--- config.mk ---
export PLATFORM = ihp-sg13g2
export DESIGN_NAME = twos_serial_converter
export DESIGN_NICKNAME = d
export VERILOG_FILES = /design/src/rtl/twos_defs.sv /design/src/rtl/twos_serial_cell.sv /design/src/rtl/twos_serial_converter.sv
export SDC_FILE = /design/constraint.sdc
export NUM_CORES = 1
export LEC_CHECK = 0
export ABC_AREA = 1
export BUFFER_PORTS_ARGS = -buffer_cell sg13g2_buf_2
export CAP_MARGIN = 20
export CORE_AREA = 20 20 83 86
export CTS_CLUSTER_DIAMETER = 40
export DETAILED_ROUTE_END_ITERATION = 8
export DIE_AREA = 0 0 103 106
export GPL_ROUTABILITY_DRIVEN = 0
export HOLD_SLACK_MARGIN = 0.06
export PLACE_DENSITY = 0.68
export SYNTH_ARGS = -nofsm -noshare
export SYNTH_HDL_FRONTEND = slang
export SYNTH_SLANG_ARGS = --single-unit
--- constraint.sdc ---
create_clock -name clk -period 1.35 [get_ports clk]
set_clock_uncertainty 0.2 [all_clocks]
set_input_delay 0.27 -clock clk [delete_from_list [all_inputs] [get_ports clk]]
set_output_delay 0.27 -clock clk [all_outputs]
set_load 0.02 [all_outputs]
--- src/rtl/twos_defs.sv ---
// Shared definitions for the bit-serial two's-complement negator.
package twos_defs;

   // Default operand/result width.
   localparam int DEF_WIDTH = 4;

   // Controller states; encodings are fixed so other blocks can decode them.
   typedef enum logic [1:0] {
      IDLE  = 2'd0,
      SHIFT = 2'd1,
      DONE  = 2'd2
   } state_t;

endpackage

--- src/rtl/twos_serial_cell.sv ---
// One-bit serial negation cell.
// Rule: pass bits through until the first 1 has been seen, then invert every bit after it.
// The output r is combinational. It uses the flag value from before the current bit,
// so the first 1 itself is passed through unchanged.
module twos_serial_cell
   import twos_defs::*;
(
   input  logic clk,
   input  logic rst,
   input  logic clr,
   input  logic en,
   input  logic b,
   output logic r
);

   logic seen_one;

   // seen_one is cleared at reset or on a new word, and accumulates every processed bit.
   always_ff @(posedge clk) begin
      if (rst) begin
         seen_one <= 1'b0;
      end else if (clr) begin
         seen_one <= 1'b0;
      end else if (en) begin
         seen_one <= seen_one | b;
      end
   end

   assign r = seen_one ^ b;

endmodule

--- src/rtl/twos_serial_converter.sv ---
// Bit-serial two's-complement negator with valid/ready on both sides.
// Each word is processed LSB-first, one bit per cycle.
// The result builds up in place in out_data. The handshake is on the DONE state.
module twos_serial_converter
   import twos_defs::*;
#(
   parameter int WIDTH = DEF_WIDTH
)
(
   input  logic             clk,
   input  logic             rst,
   input  logic             in_valid,
   output logic             in_ready,
   input  logic [WIDTH-1:0] in_data,
   output logic             out_valid,
   input  logic             out_ready,
   output logic [WIDTH-1:0] out_data,
   output logic             out_zero,
   output logic             out_ovf
);

   localparam int CW = (WIDTH > 2) ? $clog2(WIDTH) : 1;
   localparam logic [CW-1:0]    LAST_IDX = CW'(WIDTH - 1);
   localparam logic [WIDTH-1:0] MOST_NEG = {1'b1, {(WIDTH-1){1'b0}}};

   state_t           state, nxt;
   logic [CW-1:0]    count;
   logic [WIDTH-1:0] sreg;
   logic             load, shift_en, last, accept_ok, r;

   // The serial rule that replaces ~x+1: the flag flop and the XOR live in the cell.
   twos_serial_cell u_cell (
      .clk (clk),
      .rst (rst),
      .clr (load),
      .en  (shift_en),
      .b   (sreg[0]),
      .r   (r)
   );

   // Next-state logic and strobes. The terminal count is an explicit compare,
   // so widths that are not a power of two work.
   always_comb begin
      nxt       = state;
      accept_ok = 1'b0;
      load      = 1'b0;
      shift_en  = 1'b0;
      last      = (count == LAST_IDX);
      case (state)
         IDLE: begin
            accept_ok = 1'b1;
            if (in_valid) begin
               load = 1'b1;
               nxt  = SHIFT;
            end
         end
         SHIFT: begin
            shift_en = 1'b1;
            if (last) nxt = DONE;
         end
         DONE: begin
            if (out_ready) nxt = IDLE;
         end
         default: nxt = IDLE;
      endcase
   end

   // in_ready depends only on the state and on rst, never on in_valid.
   assign in_ready = accept_ok & ~rst;

   // State register. A reset discards any word in flight.
   always_ff @(posedge clk) begin
      if (rst) state <= IDLE;
      else     state <= nxt;
   end

   // Datapath: load the operand and latch the flags.
   // Then shift out one bit per cycle and write each result bit into its position.
   always_ff @(posedge clk) begin
      if (rst) begin
         sreg      <= '0;
         count     <= '0;
         out_data  <= '0;
         out_zero  <= 1'b0;
         out_ovf   <= 1'b0;
         out_valid <= 1'b0;
      end else begin
         if (load) begin
            sreg     <= in_data;
            count    <= '0;
            out_zero <= (in_data == '0);
            out_ovf  <= (in_data == MOST_NEG);
         end
         if (shift_en) begin
            sreg            <= {1'b0, sreg[WIDTH-1:1]};
            out_data[count] <= r;
            count           <= count + 1'b1;
            if (last) out_valid <= 1'b1;
         end
         if (state == DONE && out_ready) out_valid <= 1'b0;
      end
   end

endmodule

==> results.md, run 1 <==
- Fin crit period: approximately 1.1 ns
- Detail Placement HPWL: just under 2000 µm
- Finished Core Util: 0.487
- Starting Density: 0.401
- GRT overflow: 0
- Post-route setup slack: 0.215 ns
- Fillcell total: ~240
- Power, Total: 0.000939 W
- Avg WL per Cell: 17.1 µm
- Critical Path RT: between 0.8 and 0.9 ns
- Die W: a little over 100 µm
- PostCTS Resize Cnt: 0
- Pre-Repair DR Iteration Count: 4
- Buffers on Ports: 15
- 1st-iter DRT viols: 35
- FF/Latch Area: approximately 780 µm²
- Multi-input logic area: 624 µm²
- Die Footprint: 0.0109 mm²
- Num CTS Buffers: 5
- CTS tree: done
- WL final: approximately 2400 µm
- Final #Nets: 151
- CTS sink cnt: 16
- Worst path arrival time: around 0.66 ns
- Area delta synth->final: 21.2%
- Setup Total Neg Slack: 0 ns
- Synth unique cells: 21
- Ys Warns: 1
- DR vias: 700
- Max Cap Violations: 0
- Global Route Usage Sum: 0.0340
- Dpl ws: ~0.21 ns
- DRC: 0
- FMAX: 881 MHz
- Share of cells above drive strength 1: 0.199
- Reg2reg start: state[0]
- Initial antenna violation count: 0
- Power per cell area: a little over 500 mW/mm²
- Slew Limit Fails: 0
- Cells after Synth: ~100
- Simple-gate share of the synthesized area: 0.331
- Via-per-instance ratio: roughly 5
- Status: complete, no violations
- Slew @ Worst Pin: 0.326 ns
- Hold Startpoint: in_data[3]
- Core Area: around 0.0038 mm²
- Post-synthesis xor/xnor area fraction: 0.00958
- FP Rows: 16
- Slowest stage delay, CP: between 0.2 and 0.25 ns
- Compound-Gate Fraction of Synth Area: 0.0719
- Crit-path leading delay family: flip-flops
- Die height: 106 µm
- CP Class: flip-flop to output pin
- Slew Limit Headroom: 0.870
- Vias in the first global route: between 600 and 700
- Well Taps: 0
- Clk root buf: buf_2
- RSZ-0062 raised after global routing: false
- Final setup viols: 0
- Pleak: approximately 130 nW
- Max FO, Critical Path: 5
- Slowest cell on crit path: dfrbpq_1
- CTS H-tree lvls: 2
- Routed Antenna Nets: 0
- WP buf/inv: 1
- Worst VDD drop: 2.25 mV
- Clock Path Buffers: 2
- Post-synthesis mux area share: 0
- Mean Syn Cell Area: 14.6 µm²
- #FFs+latches synth: 16
- Crit path cell chain: nor3_1 > buf_2
- Crit path from: state[1]
- Ant diodes: 0
- HP Class: primary input to flip-flop
- Critical path capture point type: output pin
- IO Pins: 16
- Seq/Total Area, Yosys: 0.517
- Largest family of logic cells by synthesized area: simple AND/OR/NAND/NOR gates
- Largest net degree at the start of global routing: 9
- Final Hold Viols: 0
- Final worst-path cycle share: 0.841
- Max-fanout violation count: 0
- First-pass GRT wire length: 3840 µm
- Synth Cell Area: about 0.0015 mm²
- Clock latency on the worst-skew pair: 0.18 ns
- Type of origin of the critical path: flip-flop
- Clk pin slew, worst setup/hold paths: 0.05 ns
-- placed cells by master (no fill, tap or decap), types with 3 or more instances in the layout --
cell      Yosys  layout
o21ai_1       6       6
nor3_1        4       4
dfrbpq_1     16      16
inv_4         3       3
inv_1         8       8
nor2b_1       4       4
nor2_1       12      12
nand2_1      21      21
tiehi         1      16
buf_2         1      20
a21oi_1       6       6
nand3_1      10      10
nand2b_1      3       3
-- tightest hold or removal path, delay by kind of cell --
| kind | cells | cell delay [ns] |
|---|---|---|
| simple gates | 1 | 0.04 |
| compound gates | 1 | 0.05 |
| buf+inv | 1 | 0.06 |
-- state kept, by name, indices dropped and copies added, names as in the netlist --
name / flops
sreg: 4
out_valid: 1
out_zero: 1
count: 2
state: 2
out_data: 4
u_cell.seen_one: 1
out_ovf: 1
-- cell families after synthesis --
logic type      count (synthesis)
xor+xnor                        1
simple gates                   60
other cells                     1
compound gates                 12
flops                          16
buf+inv                        14
-- synth_stat cells --
master	n	area share
a21oi_1	6	0.036
and3_1	1	0.0084
buf_1	1	0.0048
buf_2	1	0.0060
dfrbpq_1	16	0.52
inv_1	8	0.029
inv_2	1	0.0048
inv_4	3	0.022
nand2_1	21	0.10
nand2_2	2	0.014
nand2b_1	3	0.018
nand3_1	10	0.060
nand3b_1	1	0.0084
nor2_1	12	0.057
nor2_2	1	0.0072
nor2b_1	4	0.024
nor2b_2	1	0.0084
nor3_1	4	0.024
o21ai_1	6	0.036
tiehi	1	0.0048
xnor2_1	1	0.0096
-- layer usage --
metal / GRT usage / share of wire / wire [µm] / vias up
Metal5: 0 / 0 / 0 / -
Metal4: 0 / 0.043 / 105 / 0
Metal3: 0.0550 / 0.46 / 1110 / 22
Metal2: 0.0855 / 0.50 / 1200 / 277
Metal1: - / - / - / 401
-- path summary, 6_finish.rpt --
check / to / slack (ns) / cells past startpoint
hold reg to reg: out_ovf / 0.11 / 2
hold / removal: sreg[3] / 0.07 / 3
setup reg to reg: out_zero / 0.26 / 5
setup / recovery: in_ready / 0.22 / 2
-- stage by stage --
step           cell area [µm²]  cells  hold WS (ns)
2_1_floorplan             1620    119        0.0724
3_3_place_gp              1760    134        0.0893
3_5_place_dp              1760    134        0.0909
4_1_cts                   1840    141        0.0622
5_1_grt                   1840    141        0.0684
6_report                  1840    141        0.0730
-- report_power, final --
| part | switching [W] | total (W) | internal, W |
|---|---|---|---|
| logic | 0.0000552 | 0.0000917 | 0.0000365 |
| registers | 0.00000952 | 0.000674 | 0.000664 |
| clock network | 0.0000998 | 0.000173 | 0.0000732 |
-- cell type report --
cell class	count	area share
clock buffers	5	0.0247
inverters	12	0.0455
multi-input cells	73	0.340
flip-flops and latches	16	0.427
tie cells	16	0.0632
repair buffers	19	0.0998
-- what timing repair did --
action                                 CTS  global route
endpoints found under the hold margin    1             0
hold buffers                             2             0
setup buffers                            0             0
No activity file was read; power rests on OpenSTA's default activity.
==> run 2, diff against run 1 <==
- PLACE_DENSITY: 0.68 -> 0.7
- clock period: 1.35 -> 0.9 ns (I/O delays scaled with it)
==> results.md, run 2 (synthesis results as in run 1) <==
- Status: finished, violations left (was complete, no violations)
- Failing checks: setup timing
- Clk root buf: buf_2 (unchanged)
- Slew @ Worst Pin: 0.202 ns (was 0.326 ns)
- Max FO, Critical Path: 3 (was 5)
- HP Class: primary input to flip-flop (unchanged)
- Die height: 106 µm (unchanged)
- WL final: 3030 µm (was 2420 µm)
- Design Area, Final: 0.00224 mm² (was 0.00184 mm²)
- Pre-Repair DR Iteration Count: 4 (unchanged)
- CP Class: flip-flop to output pin (unchanged)
- Most frequent cells in the layout: 19 x buf_1, 18 x buf_2, 16 x tiehi (was 21 x nand2_1, 20 x buf_2, 16 x dfrbpq_1, 16 x tiehi, 12 x nor2_1)
- Clock share of power: 0.200 (was 0.184)
- Vias in the first global route: 821 (was 692)
- Fillcell total: 217 (was 235)
- Setup Total Neg Slack: -1.81 ns (was 0 ns)
- Final worst-path cycle share: 1.17
- Largest net degree at the start of global routing: 9 (unchanged)
- Clk pin slew, worst setup/hold paths: 0.06 ns (was 0.05 ns)
- Slew Limit Headroom: 0.919 (was 0.870)
- Placed Area: 0.00190 mm² (was 0.00176 mm²)
- Final Hold Viols: 0 (unchanged)
- RSZ-0062 raised after global routing: true (was false)
- Num CTS Buffers: 5 (unchanged)
- 1st-iter DRT viols: 47 (was 35)
- Final setup viols: 17 (was 0)
- Detail Placement HPWL: 2230 µm (was 1920 µm)
- Switch Pwr: 0.000290 W (was 0.000165 W)
- Share of cells above drive strength 1: 0.378 (was 0.199)
- FP Rows: 16 (unchanged)
- Clock Path Buffers: 2 (unchanged)
- Die W: 103 µm (unchanged)
- Crit path from: state[1] (unchanged)
- Finished Core Util: 0.593 (was 0.487)
- DRC: 0 (unchanged)
- Slew Limit Fails: 0 (unchanged)
- Sequential power share: 0.668 (was 0.718)
- Max-fanout violation count: 0 (unchanged)
- Well Taps: 0 (unchanged)
- Pleak: 110 nW (was 127 nW)
- Crit path to: in_ready (unchanged)
- Die Footprint: 0.0109 mm² (unchanged)
- Routed Antenna Nets: 0 (unchanged)
- DR vias: 794 (was 700)
- Initial antenna violation count: 0 (unchanged)
- FMAX: 952 MHz
- Internal power: 0.00122 W (was 0.000774 W)
- Multi-input logic area: 720 µm² (was 624 µm²)
- Max Cap Violations: 0 (unchanged)
- Final #Nets: 172 (was 151)
- FF/Latch Area: 797 µm² (was 784 µm²)
- Buffers on Ports: 15 (unchanged)
- Logic pwr share: 0.132 (was 0.098)
- GRT overflow: 0 (unchanged)
- Fin crit period: ~1.1 ns
- Worst reg2reg path endpoint: count[1] (was out_zero)
- # hold bufs at CTS: 1 (was 2)
- Worst path arrival time: 0.67 ns (was 0.66 ns)
- Biggest regs: out_data: 4 flops, sreg: 4 flops (unchanged)
- Core Area: 0.00377 mm² (unchanged)
- CTS H-tree lvls: 2 (unchanged)
- Global Route Usage Sum: 0.0424 (was 0.0340)
- Clock latency on the worst-skew pair: 0.19 ns (was 0.18 ns)
- CTS tree: done (unchanged)
- Type of origin of the critical path: flip-flop (unchanged)
- Power, Total: 0.00151 W (was 0.000939 W)
- Fin cells: 164 (was 141)
- CTS sink cnt: 16 (unchanged)
- Switching part of the total power: 0.191 (was 0.175)
- Ant diodes: 0 (unchanged)
- First-pass GRT wire length: 4800 µm (was 3840 µm)
- FF-to-FF setup slack: -0.13 ns (was 0.26 ns)
- Worst VDD drop: 6.07 mV (was 2.25 mV)
- Avg WL per Cell: 18.5 µm (was 17.1 µm)
- Critical Path RT: 0.52 ns (was 0.88 ns)
- Area delta synth->final: 47.7% (was 21.2%)
- Critical path capture point type: output pin (unchanged)
- Starting Density: 0.401 (unchanged)
- R2R depth: 6 (was 5)
- Most common cell after layout, fill and taps aside: buf_1 (was nand2_1)
- Reg2reg start: state[0] (unchanged)
- Via-per-instance ratio: 4.84 (was 4.96)
- Post-route setup slack: -0.150 ns (was 0.215 ns)
- Power per cell area: 677 mW/mm² (was 511 mW/mm²)
- Placed cell count: 149 (was 134)
- IO Pins: 16 (unchanged)
[run 2: changes by cell type in the layout (fill, tap and decap cells not counted), sizes merged]
| cell | delta |
|---|---|
| buf | +24 |
| dlygate4sd3 | -1 |
[run 2: worst min-delay path by stage]
stage / start / end / slack (ns) / depth (start not counted)
finish: rst / sreg[1] / 0.03 / 4
global route: rst / sreg[1] / 0.009 / 4
CTS: out_ready / state[1] / 0.01 / 3
detailed placement: out_ovf / out_ovf / 0.09 / 2
global placement: out_zero / out_zero / 0.09 / 2
floorplan: u_cell.seen_one / u_cell.seen_one / 0.07 / 2
[run 2: stage by stage]
step                      worst slack, ns  hold WS (ns)
final                              -0.150        0.0275
after global routing               -0.204       0.00860
after CTS                          -0.143        0.0111
after detailed placement           -0.143        0.0895
after global placement            -0.0983        0.0878
after floorplan                   -0.0310        0.0724
[run 2: final cells by class]
type                       count  area share
clock buffer                   7      0.0268
inverter                      12      0.0373
multi-input combinational     73       0.322
sequential                    16       0.356
tie                           16      0.0519
timing repair buffer          40       0.206
[run 2: layer usage]
metal	wire length, µm	track usage	vias to the layer above
Metal4	65	0	0
Metal1	-	-	448
Metal3	1250	0.0579	12
Metal5	0	0	-
Metal2	1720	0.121	334
[run 2: power groups by stage]
stage               clock network (W)  registers (W)  logic [W]
global placement                    0        0.00102   0.000158
global route                 0.000347        0.00101   0.000222
detailed placement                  0        0.00102   0.000159
floorplan                           0        0.00103  0.0000917
finish                       0.000303        0.00101   0.000201
CTS                          0.000315        0.00101   0.000184
[run 2: critical path, stage by stage (launching register included)]
cell and delay [ns]:
dfrbpq_2 0.20, buf_2 0.09, nor3_2 0.09, buf_2 0.12
[run 2: repair_timing]
| action | 4_1_cts | 5_1_grt |
|---|---|---|
| setup endpoints to repair | 17 | 22 |
| pin swaps | 10 | 10 |
| resized for setup | 13 | 21 |
| setup buffers | 6 | 1 |
| endpoints found under the hold margin | 8 | 6 |
==> run 3, diff against run 2 <==
- PLACE_DENSITY: 0.7 -> default
==> results.md, run 3 (synthesis results as in run 1) <==
- Status: finished, violations left (unchanged)
- Failing checks: setup timing (unchanged)
- Pre-Repair DR Iteration Count: 4 (unchanged)
- 1st-iter DRT viols: 41 (was 47)
- Buffers on Ports: 15 (unchanged)
- Sequential power share: 0.678 (was 0.668)
- CTS H-tree lvls: 2 (unchanged)
- Slowest cell on crit path: dfrbpq_2 (unchanged)
- Placed Area: 0.00187 mm² (was 0.00190 mm²)
- Metal3 global-route usage: 0.0596 (was 0.0579)
- HP Class: primary input to flip-flop (unchanged)
- Max-fanout violation count: 0 (unchanged)
- FP Rows: 16 (unchanged)
- Most common cell after layout, fill and taps aside: buf_2 (was buf_1)
- GRT Metal4 Usage: 0 (unchanged)
- Core Area: 0.00377 mm² (unchanged)
- Die W: 103 µm (unchanged)
- Final Hold Viols: 0 (unchanged)
- GRT overflow: 0 (unchanged)
- Worst path arrival time: 0.88 ns (was 0.67 ns)
- Ant diodes: 0 (unchanged)
- Final worst-path cycle share: 1.12 (was 1.17)
- CTS tree: done (unchanged)
- Slew @ Worst Pin: 0.202 ns (about the same)
- Clock latency on the worst-skew pair: 0.19 ns (about the same)
- CTS sink cnt: 16 (unchanged)
- Slew Limit Fails: 0 (unchanged)
- Power per cell area: 713 mW/mm² (was 677 mW/mm²)
- Max FO, Critical Path: 5 (was 3)
- Crit-path leading delay family: simple AND/OR/NAND/NOR gates (was buffers and inverters)
- Avg WL per Cell: 18.8 µm (was 18.5 µm)
- RSZ-0062 raised after global routing: true (unchanged)
- Worst VDD drop: 4.54 mV (was 6.07 mV)
- DR vias: 759 (was 794)
- CP Class: flip-flop to flip-flop (was flip-flop to output pin)
- Biggest regs: out_data: 4 flops, sreg: 4 flops (unchanged)
- Crit path cell chain: buf_1 > nand3_1 > nor2_2 > nand2_1 > nor2b_1 (was buf_2 > nor3_2 > buf_2)
- Most frequent cells in the layout: 20 x buf_2, 16 x nand2_1, 16 x tiehi (was 19 x buf_1, 18 x buf_2, 16 x tiehi)
- Share of cells above drive strength 1: 0.359 (was 0.378)
- Slowest stage delay, CP: 0.23 ns (was 0.20 ns)
- Clock Path Buffers: 2 (unchanged)
- Well Taps: 0 (unchanged)
- Slew Limit Headroom: 0.920 (was 0.919)
- Largest net degree at the start of global routing: 9 (unchanged)
- WL final: 2930 µm (was 3030 µm)
- Grt peak-use layer: Metal2 (unchanged)
- Routed Antenna Nets: 0 (unchanged)
- IO Pins: 16 (unchanged)
- Global Route Metal2 Usage: 0.109 (was 0.121)
- Clock share of power: 0.198 (was 0.200)
- Clk pin slew, worst setup/hold paths: 0.05 ns (was 0.06 ns)
- FMAX: 993 MHz (was 952 MHz)
- Clk root buf: buf_2 (unchanged)
- Switch Pwr: 0.000279 W (was 0.000290 W)
- Initial antenna violation count: 0 (unchanged)
- # hold bufs at CTS: 1 (unchanged)
- Fin crit period: 1.01 ns (was 1.05 ns)
- Final #Nets: 164 (was 172)
- Final setup viols: 17 (unchanged)
- Die Footprint: 0.0109 mm² (unchanged)
- DRC: 0 (unchanged)
- Vias in the first global route: 795 (was 821)
- Hold Worst Slack: 0.00867 ns (was 0.0275 ns)
- Post-route setup slack: -0.107 ns (was -0.150 ns)
- Pleak: 112 nW (was 110 nW)
- Area delta synth->final: 38.6% (was 47.7%)
- Via-per-instance ratio: 4.87 (was 4.84)
- Critical path capture point type: flip-flop (was output pin)
- Detail Placement HPWL: 2190 µm (was 2230 µm)
- WP buf/inv: 1 (was 2)
- Max Cap Violations: 0 (unchanged)
- Logic pwr share: 0.124 (was 0.132)
- First-pass GRT wire length: 4580 µm (was 4800 µm)
- Switching part of the total power: 0.187 (was 0.191)
- Global Route Usage Sum: 0.0402 (was 0.0424)
- Critical Path RT: 0.78 ns (was 0.52 ns)
- Setup Total Neg Slack: -1.18 ns (was -1.81 ns)
- Power, Total: 0.00150 W (was 0.00151 W)
- Design Area, Final: 0.00210 mm² (was 0.00224 mm²)
- Internal power: 0.00122 W (about the same)
- Die height: 106 µm (unchanged)
- Starting Density: 0.401 (unchanged)
- Num CTS Buffers: 5 (unchanged)
- Type of origin of the critical path: flip-flop (unchanged)
- Fillcell total: 237 (was 217)
## run 3: changes by cell type in the layout (fill, tap and decap cells not counted)
cell | before | now
nor2_1 | 7 | 6
nor2_2 | 6 | 7
a21oi_2 | 5 | 2
buf_2 | 18 | 20
nand2_2 | 8 | 7
nand2_1 | 15 | 16
dfrbpq_2 | 7 | 6
a21oi_1 | 1 | 4
dfrbpq_1 | 9 | 10
buf_1 | 19 | 13
buf_8 | 8 | 4
## run 3: worst register-to-register path, stage by stage (launching register included)
cell      delay (ns)
dfrbpq_2        0.23
buf_1           0.09
nand3_1         0.13
nor2_2          0.11
nand2_1         0.06
nor2b_1         0.08
## run 3: path summary, 6_finish.rpt
kind	start	to	slack, ns	cells past startpoint
worst max-delay path	state[0]	out_data[3]	-0.11	5
worst min-delay path	out_ready	state[1]	0.009	3
worst max register to register	state[0]	out_data[3]	-0.11	5
worst min register to register	u_cell.seen_one	u_cell.seen_one	0.11	2
## run 3: cell type report
type	instances	area [µm²]	share of cell area
tie cells	16	116	0.0553
flip-flops and latches	16	795	0.379
inverters	12	83.5	0.0398
repair buffers	32	341	0.162
multi-input cells	73	704	0.335
clock buffers	7	59.9	0.0285
## run 3: power groups by stage
stage | Combinational, W | Clock (W) | Sequential (W)
final | 0.000186 | 0.000295 | 0.00101
after global routing | 0.000208 | 0.000340 | 0.00101
after CTS | 0.000163 | 0.000307 | 0.00101
after detailed placement | 0.000155 | 0 | 0.00102
after global placement | 0.000153 | 0 | 0.00102
after floorplan | 0.0000917 | 0 | 0.00103
## run 3: routing by layer
metal | routed length (µm) | vias up
Metal1 | - | 428
Metal4 | 78 | 0
Metal3 | 1270 | 13
Metal2 | 1580 | 318
Metal5 | 0 | -
## run 3: timing repair
item                       4_1_cts  5_1_grt
hold endpoints to repair         8        6
pin swaps                        7        9
setup endpoints to repair       17       21
setup buffers                    0        2
resized for setup                6       19
## run 3: through the flow
stage	util	instances	setup slack, ns
6_report	0.556	156	-0.107
5_1_grt	0.556	156	-0.184
4_1_cts	0.521	154	-0.113
3_5_place_dp	0.494	146	-0.111
3_3_place_gp	0.494	146	-0.0795
2_1_floorplan	-	119	-0.0310
